### src/rtl/data_mem_port_pkg.sv
// Shared types and constants for the data memory load/store port.
// Holds the funct3 width encodings, the FSM state enum and the fault rule.
package data_mem_port_pkg;

    localparam int XLEN   = 32;
    localparam int LANE_W = 8;
    localparam int LANE_N = XLEN / LANE_W;

    typedef enum logic [2:0] {
        MW_B  = 3'b000,
        MW_H  = 3'b001,
        MW_W  = 3'b010,
        MW_BU = 3'b100,
        MW_HU = 3'b101
    } mem_width_t;

    typedef enum logic [2:0] {
        ST_IDLE  = 3'd0,
        ST_READ  = 3'd1,
        ST_WAIT  = 3'd2,
        ST_WRITE = 3'd3,
        ST_RESP  = 3'd4
    } dmp_state_t;

    // Unsigned widths exist only for loads; halves need even, words need 4-byte alignment.
    function automatic logic access_fault(input logic       write,
                                          input logic [2:0] funct3,
                                          input logic [1:0] addr_lo);
        logic f;
        f = 1'b0;
        case (funct3)
            MW_B:    f = 1'b0;
            MW_BU:   f = write;
            MW_H:    f = addr_lo[0];
            MW_HU:   f = write | addr_lo[0];
            MW_W:    f = (addr_lo != 2'b00);
            default: f = 1'b1;
        endcase
        return f;
    endfunction

endpackage

### src/rtl/data_mem_port_byte_lane_merge.sv
// Combinational lane logic: merges store data into a word and extracts/extends loads.
// Alignment is assumed already checked by the caller.
module byte_lane_merge
    import data_mem_port_pkg::*;
(
    input  logic [2:0]      funct3,
    input  logic [1:0]      addr_lo,
    input  logic [XLEN-1:0] old_word,
    input  logic [XLEN-1:0] store_data,
    output logic [XLEN-1:0] merged_word,
    output logic [XLEN-1:0] load_data
);

    logic [XLEN-1:0] shifted;

    always_comb begin
        merged_word = old_word;
        case (funct3[1:0])
            2'b00:   merged_word[{addr_lo, 3'b000} +: LANE_W]     = store_data[LANE_W-1:0];
            2'b01:   merged_word[{addr_lo[1], 4'b0000} +: 2*LANE_W] = store_data[2*LANE_W-1:0];
            default: merged_word = store_data;
        endcase
    end

    // Aligned halves have addr_lo[0]=0, so one byte-granular shift serves both widths.
    always_comb begin
        shifted   = old_word >> {addr_lo, 3'b000};
        load_data = shifted;
        case (funct3)
            MW_B:    load_data = {{(XLEN-LANE_W){shifted[LANE_W-1]}}, shifted[LANE_W-1:0]};
            MW_BU:   load_data = {{(XLEN-LANE_W){1'b0}}, shifted[LANE_W-1:0]};
            MW_H:    load_data = {{(XLEN-2*LANE_W){shifted[2*LANE_W-1]}}, shifted[2*LANE_W-1:0]};
            MW_HU:   load_data = {{(XLEN-2*LANE_W){1'b0}}, shifted[2*LANE_W-1:0]};
            default: load_data = old_word;
        endcase
    end

endmodule

### src/rtl/data_mem_port.sv
// Load/store access unit between the multicycle core and word-organised memory.
// One access at a time: read-modify-write for sb/sh, direct write for sw, extract for loads.
module data_mem_port
    import data_mem_port_pkg::*;
#(
    parameter int ADDR_W = 32
) (
    input  logic              clk,
    input  logic              reset,
    // Request and response both transfer on a cycle where valid and ready are high together;
    // valid, once raised by the producer, holds its payload stable until that cycle.
    input  logic              req_valid,
    output logic              req_ready,
    input  logic              req_write,
    input  logic [2:0]        req_funct3,
    input  logic [ADDR_W-1:0] req_addr,
    input  logic [XLEN-1:0]   req_wdata,
    output logic              rsp_valid,
    input  logic              rsp_ready,
    output logic [XLEN-1:0]   rsp_rdata,
    output logic              rsp_fault,
    output logic [ADDR_W-1:0] mem_addr,
    output logic              mem_we,
    output logic [XLEN-1:0]   mem_wdata,
    input  logic [XLEN-1:0]   mem_rdata,
    output dmp_state_t        dbg_state
);

    dmp_state_t        state_q, state_d;
    logic              write_q;
    logic [2:0]        funct3_q;
    logic [ADDR_W-1:0] addr_q;
    logic [XLEN-1:0]   wdata_q;
    logic [XLEN-1:0]   rdata_q;
    logic              fault_q;
    logic              req_fire;
    logic              req_fault;
    logic [XLEN-1:0]   merged_word;
    logic [XLEN-1:0]   load_data;

    assign req_fire  = req_valid && (state_q == ST_IDLE);
    assign req_fault = access_fault(req_write, req_funct3, req_addr[1:0]);

    always_ff @(posedge clk or posedge reset) begin
        if (reset) begin
            state_q <= ST_IDLE;
        end else begin
            state_q <= state_d;
        end
    end

    always_comb begin
        state_d = state_q;
        case (state_q)
            ST_IDLE: begin
                if (req_valid) begin
                    if (req_fault)                          state_d = ST_RESP;
                    else if (req_write && req_funct3 == MW_W) state_d = ST_WRITE;
                    else                                    state_d = ST_READ;
                end
            end
            ST_READ:  state_d = ST_WAIT;
            ST_WAIT:  state_d = write_q ? ST_WRITE : ST_RESP;
            ST_WRITE: state_d = ST_RESP;
            ST_RESP:  if (rsp_ready) state_d = ST_IDLE;
            default:  state_d = ST_IDLE;
        endcase
    end

    always_ff @(posedge clk or posedge reset) begin
        if (reset) begin
            write_q  <= 1'b0;
            funct3_q <= 3'b000;
            addr_q   <= '0;
            wdata_q  <= '0;
            rdata_q  <= '0;
            fault_q  <= 1'b0;
        end else begin
            if (req_fire) begin
                write_q  <= req_write;
                funct3_q <= req_funct3;
                addr_q   <= req_addr;
                wdata_q  <= req_wdata;
                fault_q  <= req_fault;
            end
            if (state_q == ST_WAIT) begin
                rdata_q <= mem_rdata;
            end
        end
    end

    byte_lane_merge u_lane (
        .funct3      (funct3_q),
        .addr_lo     (addr_q[1:0]),
        .old_word    (rdata_q),
        .store_data  (wdata_q),
        .merged_word (merged_word),
        .load_data   (load_data)
    );

    // mem_we is decoded from state so an asynchronous reset removes it immediately.
    assign req_ready = (state_q == ST_IDLE);
    assign rsp_valid = (state_q == ST_RESP);
    assign rsp_fault = rsp_valid && fault_q;
    assign rsp_rdata = (rsp_valid && !write_q && !fault_q) ? load_data : '0;
    assign mem_addr  = {addr_q[ADDR_W-1:2], 2'b00};
    assign mem_we    = (state_q == ST_WRITE);
    assign mem_wdata = merged_word;
    assign dbg_state = state_q;

endmodule

### config.mk
export PLATFORM = ihp-sg13g2
export DESIGN_NAME = data_mem_port
export DESIGN_NICKNAME = d
export VERILOG_FILES = /design/src/rtl/data_mem_port_pkg.sv /design/src/rtl/data_mem_port_byte_lane_merge.sv /design/src/rtl/data_mem_port.sv
export SDC_FILE = /design/constraint.sdc
export NUM_CORES = 1
export LEC_CHECK = 0
export ABC_AREA = 0
export ABC_CLOCK_PERIOD_IN_PS = 2600
export BUFFER_PORTS_ARGS = -buffer_cell sg13g2_buf_2
export CAP_MARGIN = 20
export CELL_PAD_IN_SITES_DETAIL_PLACEMENT = 1
export CELL_PAD_IN_SITES_GLOBAL_PLACEMENT = 2
export CORE_ASPECT_RATIO = 1.75
export CORE_MARGIN = 25
export CORE_UTILIZATION = 35
export CTS_CLUSTER_DIAMETER = 80
export DETAILED_ROUTE_END_ITERATION = 7
export GPL_ROUTABILITY_DRIVEN = 0
export PLACE_DENSITY = 0.84
export SETUP_SLACK_MARGIN = 0.2
export SLEW_MARGIN = 20
export SYNTH_ARGS = -nofsm -noshare
export SYNTH_HDL_FRONTEND = slang
export SYNTH_SLANG_ARGS = --single-unit
### constraint.sdc
create_clock -name clk -period 2.6 [get_ports clk]
set_input_delay 0 -clock clk [delete_from_list [all_inputs] [get_ports clk]]
set_output_delay 0 -clock clk [all_outputs]
set_load 0.05 [all_outputs]
### Word level (Yosys, flattened, before mapping)

Cells that the tools add are included.

| storage, ports and cells | value |
|---|---|
| register bits after elaboration | 104 |
| logic and storage cells | 54 |

| cells by class | value |
|---|---|
| $add $sub $neg | 2 |
| eq/ne operators | 14 |
| shifts and indexed selects | 5 |
| mux-type cells | 12 |
| bitwise logic cells | 1 |
| reductions and logical operators | 13 |

Operators with widths:

| kind | count |
|---|---|
| one-hot mux 32 bit (4 select lines) | 1 |
| bitwise mux 32 bit | 2 |
| one-hot mux 32 bit (2 select lines) | 1 |
| two-way mux 32 bit | 1 |
| variable shift 16 x 7 -> 32 bit, first input constant | 1 |
| variable shift 8 x 7 -> 32 bit, first input constant | 1 |
| indexed part select 16 x 7 -> 32 bit | 1 |
| indexed part select 8 x 7 -> 32 bit | 1 |
| >> shifter 32 x 5 -> 16 bit | 1 |
| equality test 3 bit, second input constant | 5 |
| one-hot mux 3 bit (5 select lines) | 1 |
| negator 5 -> 7 bit | 2 |
| two-way mux 3 bit | 4 |
| equality test 3 x 1 -> 1 bit, second input constant | 3 |
| equality test 3 x 2 -> 1 bit, second input constant | 3 |
| zero test 3 bit | 3 |
| logical AND 1 bit | 5 |
| one-hot mux 1 bit (5 select lines) | 1 |
| equality test 2 x 1 -> 1 bit, second input constant | 1 |
| zero test 1 bit | 2 |
| zero test 2 bit | 1 |
| two-way mux 2 bit | 1 |
| inequality test 2 x 1 -> 1 bit, second input constant | 1 |
| inequality test 2 bit, second input constant | 1 |
| other kinds (3) | 3 |

### Logic depth before layout (Yosys ltp)

Gate-level depths: netlist of run 1.

| depth | value |
|---|---|
| depth in word-level cells | 6 |
| mapped depth | 8 |
| mapped depth without buffers | 4 |

### By module

A second synthesis of run 1 with hierarchy kept.

| unflattened totals | value |
|---|---|
| cells, all modules | 547 |
| area, all modules | 10552.4 um^2 |

By module, submodules not included:

| module | instances | cells an instance | area an instance (um^2) | sequential area each (um^2) |
|---|---|---|---|---|
| data_mem_port | 1 | 317 | 8028.7 | 5094.8 |
| byte_lane_merge | 1 | 230 | 2523.7 | 0.0 |

### Worst setup path before layout of run 1

No wires, ideal clock.

| timing | value |
|---|---|
| path type | register to register |
| start | register state_q[0] (netlist: dbg_state[0]) |
| end | register funct3_q[1] |
| arrival time | 1468 ps |
| required time | 2481 ps |
| path slack | 1013 ps |
| cell stages (with the launch flop) | 7 |
| path buffers | 3 |
| period minus slack after synthesis | 1587 ps |
| cells stage by stage | dfrbpq_1 > buf_8 > nor3_1 > nand2_1 > buf_4 > buf_8 > mux2_1 |

| on the way | value |
|---|---|
| cells in the longest elaborated chain, start to end | 2 |

Ends and longest elaborated chain:

| what | RTL line | source |
|---|---|---|
| start, declared | data_mem_port.sv:29 | `dmp_state_t state_q, state_d;` |
| start signal, assigned | data_mem_port.sv:48 | `state_q <= state_d;` |
| zero test 3 bit | n/a |  |
| net req_ready | data_mem_port.sv:13 | `output logic req_ready,` |
| logical AND 1 bit | data_mem_port.sv:41 | `assign req_fire = req_valid && (state_q == ST_IDLE);` |
| end signal, assigned | data_mem_port.sv:81 | `funct3_q <= req_funct3;` |
| end, declared | data_mem_port.sv:31 | `logic [2:0] funct3_q;` |

The timed path passes the listed nets, and every way through them passes these cells.
A chain may end at the register's enable or synchronous reset.

### Worst setup path after layout of run 1

| timing | value |
|---|---|
| start | register addr_q[1] |
| end | output port rsp_rdata[13] |

| on the way | value |
|---|---|
| cells in the longest elaborated chain, start to end | 3 |

Ends and longest elaborated chain:

| what | RTL line | source |
|---|---|---|
| start, declared | data_mem_port.sv:32 | `logic [ADDR_W-1:0] addr_q;` |
| start signal, assigned | data_mem_port.sv:82 | `addr_q <= req_addr;` |
| >> shifter 32 x 5 -> 16 bit | data_mem_port_byte_lane_merge.sv:27 | `shifted = old_word >> {addr_lo, 3'b000};` |
| one-hot mux 32 bit (4 select lines) | data_mem_port_byte_lane_merge.sv:29 | `case (funct3)` |
| two-way mux 32 bit | data_mem_port.sv:105 | `assign rsp_rdata = (rsp_valid && !write_q && !fault_q) ? load_data : '0;` |
| end, declared | data_mem_port.sv:20 | `output logic [XLEN-1:0] rsp_rdata,` |

No other way between the ends.

==> impl_metrics.toml, run 1 <==
[status]
outcome = "complete, but fails checks"
violations = "fanout limit"

[logic_synthesis]
synth_area_leader_cell = "dfrbpq_1"
ys_seq_area_frac = 0.4899
yosys_warnings = 1
synthTopCellsByArea = "dfrbpq_1 (49%), mux2_1 (23%), a22oi_1 (4.2%)"
synth-simple-area-share = 0.08618
synthXorXnorAreaFrac = 0
synth_compound_area_frac = 0.1040
ys_seq_elements = 104
synthDistinctLibCells = 32
synthesis.area_um2 = 10400
avgSynthCellArea_um2 = 19.70
synthFlopType = "dfrbpq_1"
synth_comb_area_leader = "multiplexers"
syn_inst = 528
synth_top_cell_area_share = 0.4899
synth.area.mux_share = 0.2338

[power_and_ir_drop]
power.density_nw_per_um2 = 696.6
peakVddDrop_v = 0.01303
power_leakage_nw = 967.9

[worst_setup_path]
crit_type = "flop to output port"
cp-startpoint = "addr_q[1]"
crit_required_ns = 2.60
rrSetupSlack_ns = 1.09
endpoint = "rsp_rdata[13]"
start_kind = "flop"
cp.arrival_ns = 1.81
r2r_start = "dbg_state[2]"
reg2reg_to = "wdata_q[23]"
cp-end-kind = "output port"
cp_max_fo = 8
reg2reg_depth = 6

[cts]
postCtsHoldBufs = 102
clk_latency_ns = 0.30
cts_sinks = 104
postCtsSetupBuffers = 0
cts_buffers = 17
cts_resized = 0
clockBufferDepth = 2
cts.clk_slew.worst_paths_ns = 0.03
root_buffer = "buf_8"
htree_levels = 4
cts_tree = "done"

[floorplanning]
well_tap_count = 0
ios = 207
fp.dieW_um = 180.3
core-area_um2 = 28900
start_util = 0.3599
fp-row-count = 59
die_area_um2 = 50140
die_y_um = 278.1

[global_routing]
grt_max_degree = 17
track_usage = 0.08612
grt_pass1_vias = 5573
grt_pass1_wl_mm = 46.45
overflow = 0
antenna_found_initial = 0

[detailed_routing]
drt_iter0_drc = 328
ant_nets = 0
drcViolationCount = 0
routed_via_density = 6.141
wl_per_cell_um = 38.35
wirelength_mm = 32.25
num_vias = 5165
firstDrtPassIters = 4

[place]
dp.cells = 714
port_buffers = 204
post-dp-hpwl_mm = 25.08

[timing]
setup_viol = 0
skew_ns = 0.004349
grt_setup_unrepaired = "no"
finalHoldViolCount = 0
post-route-period-util = 0.6950
drv_fanout = 1
drv_slew = 0
setup_total_negative_slack_ns = 0
fmax_mhz = 553.4
timing.slew.headroom = 0.7564
min_period_ns = 1.807
worstMarginPinSlew_ns = 0.6107

[final_layout]
instances_no_fill = 841
num_antenna_cells = 0
area_delta_synth_final_pct = 37.10
layout-drive-gt1-share = 0.2723
nets = 939

[job]
drv_cap = 0

[hold_path]
hold_path.class = "input pin to async pin"
==> logic make-up (layout without fill, tap and decap cells) <==
group | after synthesis | after routing
DFF | 104 | 104
other | 1 | 2
and+or+nand+nor | 103 | 103
buffers and inverters | 80 | 392
AOI/OAI and AO/OA | 106 | 106
muxes | 134 | 134
==> placed cells by master (no fill, tap or decap), types with 2 or more instances in the layout <==
cell type,count
buf_2,204
mux2_1,134
dfrbpq_1,104
dlygate4sd3_1,102
buf_1,55
nand2_1,51
a22oi_1,40
a21oi_1,27
o21ai_1,27
buf_16,16
inv_1,14
nor2b_1,11
or2_1,10
a21o_1,9
nand2b_1,5
and2_1,5
nor2_1,3
nor2_2,3
nor3_1,2
a221oi_1,2
and4_1,2
nand3b_1,2
nor2b_2,2
nand3_1,2
tielo,2
==> synth_stat cells, types with 2 or more instances <==
master and instances:
nand3_1 2, buf_1 40, or2_1 10, nand2b_1 5
nand2_1 51, a21oi_1 27, a21o_1 9, buf_4 6
inv_1 6, o21ai_1 27, buf_8 13, a221oi_1 2
nand3b_1 2, nor2_2 3, nor2b_1 11, nor2_1 3
a22oi_1 40, nor2b_2 2, dfrbpq_1 104, and4_1 2
buf_2 14, mux2_1 134, and2_1 5, nor3_1 2
==> stage by stage <==
step                hold slack, ns  utilization  setup WS, ns  total power, mW  cell area (um^2)
floorplan                   0.1292            -        0.6037            7.287             10410
global placement            0.1911       0.4083         1.188            8.351             11800
detailed placement          0.1922       0.4083         1.109            8.459             11800
CTS                        0.09254       0.4934        0.7816            9.999             14260
global route               0.08648       0.4934        0.5978            10.42             14260
finish                      0.1190       0.4934        0.7931            9.934             14260
==> flip-flops by register name, indices dropped and copies added (netlist names) <==
name	cells
dbg_state	3
write_q	1
addr_q	32
wdata_q	32
rdata_q	32
fault_q	1
funct3_q	3
==> layout make-up <==
| type | count | area [um^2] |
|---|---|---|
| clock buffers | 17 | 749.3 |
| clock inverters | 8 | 43.55 |
| fillers | 1848 | 14640 |
| inverters | 6 | 32.66 |
| multi-input cells | 343 | 4411 |
| flip-flops and latches | 104 | 5095 |
| tie cells | 2 | 14.52 |
| repair buffers | 361 | 3915 |
==> how the worst min path moves through the flow <==
stage,startpoint,to,cells after the start
6_report,reset,addr_q[22],2
5_1_grt,reset,addr_q[22],2
4_1_cts,reset,addr_q[21],2
3_5_place_dp,mem_rdata[3],rdata_q[3],2
3_3_place_gp,mem_rdata[5],rdata_q[5],2
2_1_floorplan,mem_rdata[30],rdata_q[30],1
==> routing by layer <==
layer | global-route usage | routed length (um) | vias to the layer above
Metal1 | - | - | 2545
Metal2 | 0.2310 | 17130 | 2470
Metal3 | 0.1226 | 13320 | 150
Metal4 | 0.004181 | 1806 | 0
Metal5 | 0 | 0 | -
==> critical path, cell delays in order, from the launching register on <==
cell	delay [ns]
dfrbpq_1	0.29
buf_1	0.24
mux2_1	0.18
mux2_1	0.13
nand3b_1	0.33
a21oi_1	0.15
buf_2	0.19
==> where the power goes <==
group / internal, mW / switching (mW) / total (mW)
logic: 1.85 / 2.80 / 4.64
clock network: 0.930 / 0.488 / 1.42
registers: 3.29 / 0.587 / 3.87
Power figures use the tool's default switching activity.
==> run 2: changes to the inputs <==
--- a/config.mk
+++ b/config.mk
@@ -6,18 +6,18 @@
 export NUM_CORES = 1
 export LEC_CHECK = 0
 export ABC_AREA = 0
-export ABC_CLOCK_PERIOD_IN_PS = 2600
+export ABC_CLOCK_PERIOD_IN_PS = 1600
 export BUFFER_PORTS_ARGS = -buffer_cell sg13g2_buf_2
 export CAP_MARGIN = 20
 export CELL_PAD_IN_SITES_DETAIL_PLACEMENT = 1
 export CELL_PAD_IN_SITES_GLOBAL_PLACEMENT = 2
 export CORE_ASPECT_RATIO = 1.75
 export CORE_MARGIN = 25
-export CORE_UTILIZATION = 35
+export CORE_UTILIZATION = 31
 export CTS_CLUSTER_DIAMETER = 80
 export DETAILED_ROUTE_END_ITERATION = 7
 export GPL_ROUTABILITY_DRIVEN = 0
-export PLACE_DENSITY = 0.84
+export PLACE_DENSITY = 0.79
 export SETUP_SLACK_MARGIN = 0.2
 export SLEW_MARGIN = 20
 export SYNTH_ARGS = -nofsm -noshare
==> constraint.sdc (replaced) <==
create_clock -name clk -period 1.6 [get_ports clk]
set_input_delay 0 -clock clk [delete_from_list [all_inputs] [get_ports clk]]
set_output_delay 0 -clock clk [all_outputs]
set_load 0.05 [all_outputs]
==> run 2 against run 1 <==
The run still ends with fanout limit unresolved; final cell count grew 3.9%; clock skew grew 0.0021 ns; count of clock-buffer cells in the layout is the same; sequential share of layout area shrank 2.5 points; wire length grew 5.3%; worst hold slack lost 0.074 ns; flip-flop and latch count is the same; clock power grew 63%; die area grew 9.9%.
==> impl_metrics.toml, run 2 (same netlist as run 1, synthesis figures left out) <==
[timing]
min_period_ns = 1.364
setup_total_negative_slack_ns = 0
setup_viol = 0
drv_fanout = 1
post-route-period-util = 0.8523
drv_slew = 0
skew_ns = 0.006497
fmax_mhz = 733.3
fin_ws_ns = 0.2363
worstMarginPinSlew_ns = 0.2561
finalHoldViolCount = 0
timing.slew.headroom = 0.8979
grt_setup_unrepaired = "yes"

[detailed_routing]
wirelength_mm = 33.96
wl_per_cell_um = 38.85
num_vias = 5261
drt_iter0_drc = 362
routed_via_density = 6.019
ant_nets = 0
firstDrtPassIters = 4
drcViolationCount = 0

[cts]
cts_sinks = 104
root_buffer = "buf_8"
htree_levels = 4
cts.clk_slew.worst_paths_ns = 0.03
clockBufferDepth = 2
cts_tree = "done"
cts_buffers = 17
clk_latency_ns = 0.30

[global_routing]
grt_use_metal4 = 0.008835
antenna_found_initial = 0
track_usage = 0.08062
grt_max_degree = 17
grt_pass1_vias = 5670
overflow = 0
grt_pass1_wl_mm = 47.93
top_usage_layer = "Metal2"
grt_util_metal2 = 0.2157
gr-usage-metal3 = 0.1110

[place]
port_buffers = 204
place_ws_ns = 0.2139
post-dp-hpwl_mm = 26.97
dpl_cell_area_um2 = 11940

[final_layout]
top_regs = "addr_q: 32 flops, rdata_q: 32 flops, wdata_q: 32 flops"
area_delta_synth_final_pct = 47.71
postLayoutCellArea_um2 = 15360
mostFrequentLayoutCells = "buf_2 (169), mux2_1 (134), dlygate4sd3_1 (102)"
layout-drive-gt1-share = 0.3455
final_common_cell = "buf_2"
num_antenna_cells = 0
nets = 972
utilization = 0.4683

[worst_setup_path]
critPathTopFamily = "simple AND/OR/NAND/NOR gates"
start_kind = "flop"
cp.arrival_ns = 1.36
slowest_stage = "or3_1"
crit_chain = "nor2_2 > nand3_1 > or3_1 > buf_8 > o21ai_1 > buf_4"
cp-end-kind = "output port"
path_buf_inv = 2
cp_max_fo = 8
critPathMaxStageDelay_ns = 0.22
crit_required_ns = 1.60
crit_type = "flop to output port"

[power_and_ir_drop]
peakVddDrop_v = 0.01440
intPower_mw = 10.68
power_switching_mw = 6.600
pwr-share-clk = 0.134
power.density_nw_per_um2 = 1125
combPwrFrac = 0.499
power_leakage_nw = 1164
p_total_mw = 17.28
seqPwrFrac = 0.367
switching_share = 0.3819

[status]
violations = "fanout limit"
outcome = "complete, but fails checks"

[hold_path]
hold_path.class = "input pin to flop"

[floorplanning]
ios = 207
fp.dieW_um = 188.5
fp-row-count = 63
die_area_um2 = 55090
start_util = 0.3171
core-area_um2 = 32810
well_tap_count = 0
die_y_um = 292.3

[job]
drv_cap = 0
-- run 2: cell types whose count changed in the layout (fill, tap and decap cells not counted), moves of 5 or more --
cell / delta
a21oi_1: -17
buf_8: +31
buf_4: +37
nand2_2: +5
buf_2: -35
nand2_1: -5
dfrbpq_2: +9
dfrbpq_1: -9
a21oi_2: +17
-- run 2: timing repair --
| action | CTS | global route |
|---|---|---|
| pin swaps | 9 | 15 |
| gates resized for setup | 60 | 83 |
| hold buffers | 102 | 0 |
| hold endpoints to repair | 103 | 0 |
| setup endpoints to repair | 64 | 58 |
| setup buffers | 8 | 12 |
-- run 2: path summary, 6_finish.rpt --
kind	end	depth (start not counted)	slack, ns	from
setup / recovery	rsp_rdata[28]	6	0.24	write_q
hold / removal	dbg_state[0]	5	0.05	req_valid
setup reg to reg	wdata_q[16]	6	0.33	dbg_state[0]
hold reg to reg	addr_q[7]	1	0.32	addr_q[7]
max in group asynchronous	rdata_q[18]	5	0.70	reset
min in group asynchronous	addr_q[7]	3	0.33	reset
-- run 2: power groups by stage --
stage                     Sequential, mW  Clock (mW)  Combinational, mW
after floorplan                     5.86           0               5.97
after global placement              6.34           0               7.35
after detailed placement            6.38           0               7.53
after CTS                           6.37        2.36               8.04
after global routing                6.53        2.44               9.15
final                               6.34        2.31               8.62
-- run 2: worst register-to-register path: stages (launching register included) --
cell      delay (ns)
dfrbpq_2        0.20
buf_1           0.16
nor3_2          0.08
nand2_1         0.06
buf_2           0.16
buf_1           0.26
mux2_1          0.23
-- run 2: stage by stage --
stage               hold WS (ns)  std cells
floorplan                 0.1292        529
global placement          0.1911        727
detailed placement        0.1919        727
CTS                      0.02618        862
global route             0.04137        874
finish                   0.04537        874
-- run 2: layout make-up --
cell class,instances,area (um^2)
fill,2121,17440
tie,2,14.52
inverter,6,34.47
multi-input combinational,343,4545
sequential,104,5111
timing repair buffer,394,4866
clock buffer,17,749.3
clock inverter,8,43.55
-- run 2: metal layers --
metal | wire length (um) | up-vias | part of all wire
Metal5 | 0 | - | 0
Metal4 | 2150 | 0 | 0.063
Metal3 | 13250 | 148 | 0.39
Metal2 | 18560 | 2494 | 0.55
Metal1 | - | 2619 | -
==> run 3: changes to the inputs <==
--- a/config.mk
+++ b/config.mk
@@ -17,9 +17,8 @@
 export CTS_CLUSTER_DIAMETER = 80
 export DETAILED_ROUTE_END_ITERATION = 7
 export GPL_ROUTABILITY_DRIVEN = 0
-export PLACE_DENSITY = 0.79
+export PLACE_DENSITY = 0.88
 export SETUP_SLACK_MARGIN = 0.2
-export SLEW_MARGIN = 20
 export SYNTH_ARGS = -nofsm -noshare
 export SYNTH_HDL_FRONTEND = slang
 export SYNTH_SLANG_ARGS = --single-unit
==> run 3 against run 2 <==
The run still ends with fanout limit unresolved; worst hold slack improved by 0.0060 ns; first-iteration DRC count fell by 21%; sequential power fell by 0.8%; global-route usage fell by 0.072 points; critical endpoint is now rsp_rdata[25].
==> impl_metrics.toml, run 3 (same netlist as run 1, synthesis figures left out) <==
[cts]
cts_tree = "done"
cts_buffers = 17
htree_levels = 4
cts.clk_slew.worst_paths_ns = 0.03
clockBufferDepth = 2
cts_sinks = 104
clk_latency_ns = 0.30
root_buffer = "buf_8"

[timing]
drv_fanout = 1
skew_ns = 0.003691
finalHoldViolCount = 0
drv_slew = 0
setup_total_negative_slack_ns = 0
min_period_ns = 1.368
fin_ws_ns = 0.2324
setup_viol = 0
fmax_mhz = 731.2
timing.slew.headroom = 0.8980
post-route-period-util = 0.8547
hold_ws_ns = 0.05136
worstMarginPinSlew_ns = 0.2559
grt_setup_unrepaired = "yes"

[floorplanning]
ios = 207
die_y_um = 292.3
start_util = 0.3171
fp-row-count = 63
core-area_um2 = 32810
die_area_um2 = 55090
fp.dieW_um = 188.5
well_tap_count = 0

[detailed_routing]
metal3_length_mm = 14.06
firstDrtPassIters = 4
drt_iter0_drc = 285
routed_via_density = 5.977
wl_per_cell_um = 38.19
wl_metal4_mm = 1.169
drcViolationCount = 0
num_vias = 5224
ant_nets = 0
wirelength_mm = 33.38
drt-metal2-wl_mm = 18.15

[final_layout]
mostFrequentLayoutCells = "buf_2 (181), mux2_1 (134), dlygate4sd3_1 (102)"
nFillCells = 2109
utilization = 0.4640
final_common_cell = "buf_2"
layout-drive-gt1-share = 0.3341
top_regs = "addr_q: 32 flops, rdata_q: 32 flops, wdata_q: 32 flops"
area_delta_synth_final_pct = 46.35
num_antenna_cells = 0
nets = 972

[job]
drv_cap = 0

[worst_setup_path]
cp-startpoint = "addr_q[1]"
rrSetupSlack_ns = 0.29
r2r_start = "dbg_state[1]"
crit_type = "flop to output port"
cp.arrival_ns = 1.37
cp-end-kind = "output port"
cp_max_fo = 7
start_kind = "flop"
crit_required_ns = 1.60
reg2reg_to = "rdata_q[21]"
reg2reg_depth = 6

[place]
post-dp-hpwl_mm = 25.58
place_ws_ns = 0.2562
port_buffers = 204

[power_and_ir_drop]
power_leakage_nw = 1172
power.density_nw_per_um2 = 1119
p_total_mw = 17.04
peakVddDrop_v = 0.03796

[status]
violations = "fanout limit"
outcome = "complete, but fails checks"

[hold_path]
hold_path.class = "input pin to async pin"

[global_routing]
grt_max_degree = 17
track_usage = 0.07990
grt_pass1_wl_mm = 47.15
overflow = 0
antenna_found_initial = 0
grt_pass1_vias = 5692
[run 3: changes by cell type in the layout (fill, tap and decap cells not counted), moves of 3 or more]
| cell | delta |
|---|---|
| buf_4 | -8 |
| buf_2 | +12 |
| nand2_2 | -4 |
| buf_8 | -5 |
| dfrbpq_2 | -3 |
| dfrbpq_1 | +3 |
| nand2_1 | +4 |
[run 3: through the flow]
stage / cells / area, um^2
after floorplan: 529 / 10420
after global placement: 727 / 11920
after detailed placement: 727 / 11920
after CTS: 866 / 14700
after global routing: 874 / 15220
final: 874 / 15220
[run 3: worst max-delay path by stage]
stage	to	slack (ns)	cells past startpoint
5_1_grt	rsp_rdata[28]	0.14	6
4_1_cts	rsp_rdata[18]	0.19	6
6_report	rsp_rdata[25]	0.23	7
3_3_place_gp	mem_wdata[16]	0.34	5
3_5_place_dp	rsp_rdata[14]	0.26	6
2_1_floorplan	rsp_rdata[21]	0.22	8
[run 3: where the power goes]
group	internal [mW]	switching, mW
Clock	1.51	0.784
Sequential	5.35	0.935
Combinational	3.61	4.84
Total	10.5	6.56
[run 3: critical path, cell delays in order (launching register included)]
cell      delay (ns)
dfrbpq_2        0.23
buf_8           0.10
mux2_1          0.17
nand2b_1        0.05
and3_2          0.17
buf_4           0.13
o21ai_1         0.07
buf_2           0.15
[run 3: timing repair]
action                                  4_1_cts  5_1_grt
hold buffers                                102        0
setup buffers                                12        8
resized for setup                            45       77
endpoints found under the setup margin       64       63
endpoints found under the hold margin       102        0
pin swaps                                     6       13
[run 3: final cells by class]
cell class	count	area (um^2)	share of cell area
clock buffer	17	749.3	0.04923
clock inverter	8	43.55	0.002861
inverter	6	34.47	0.002265
multi-input combinational	343	4527	0.2974
sequential	104	5106	0.3354
tie	2	14.52	0.0009535
timing repair buffer	394	4748	0.3119
[run 3: layer usage]
metal,track usage,share of wire,up-vias
Metal2,0.2079,0.54,2521
Metal4,0.003454,0.035,0
Metal5,0,0,-
Metal1,-,-,2611
Metal3,0.1186,0.42,92
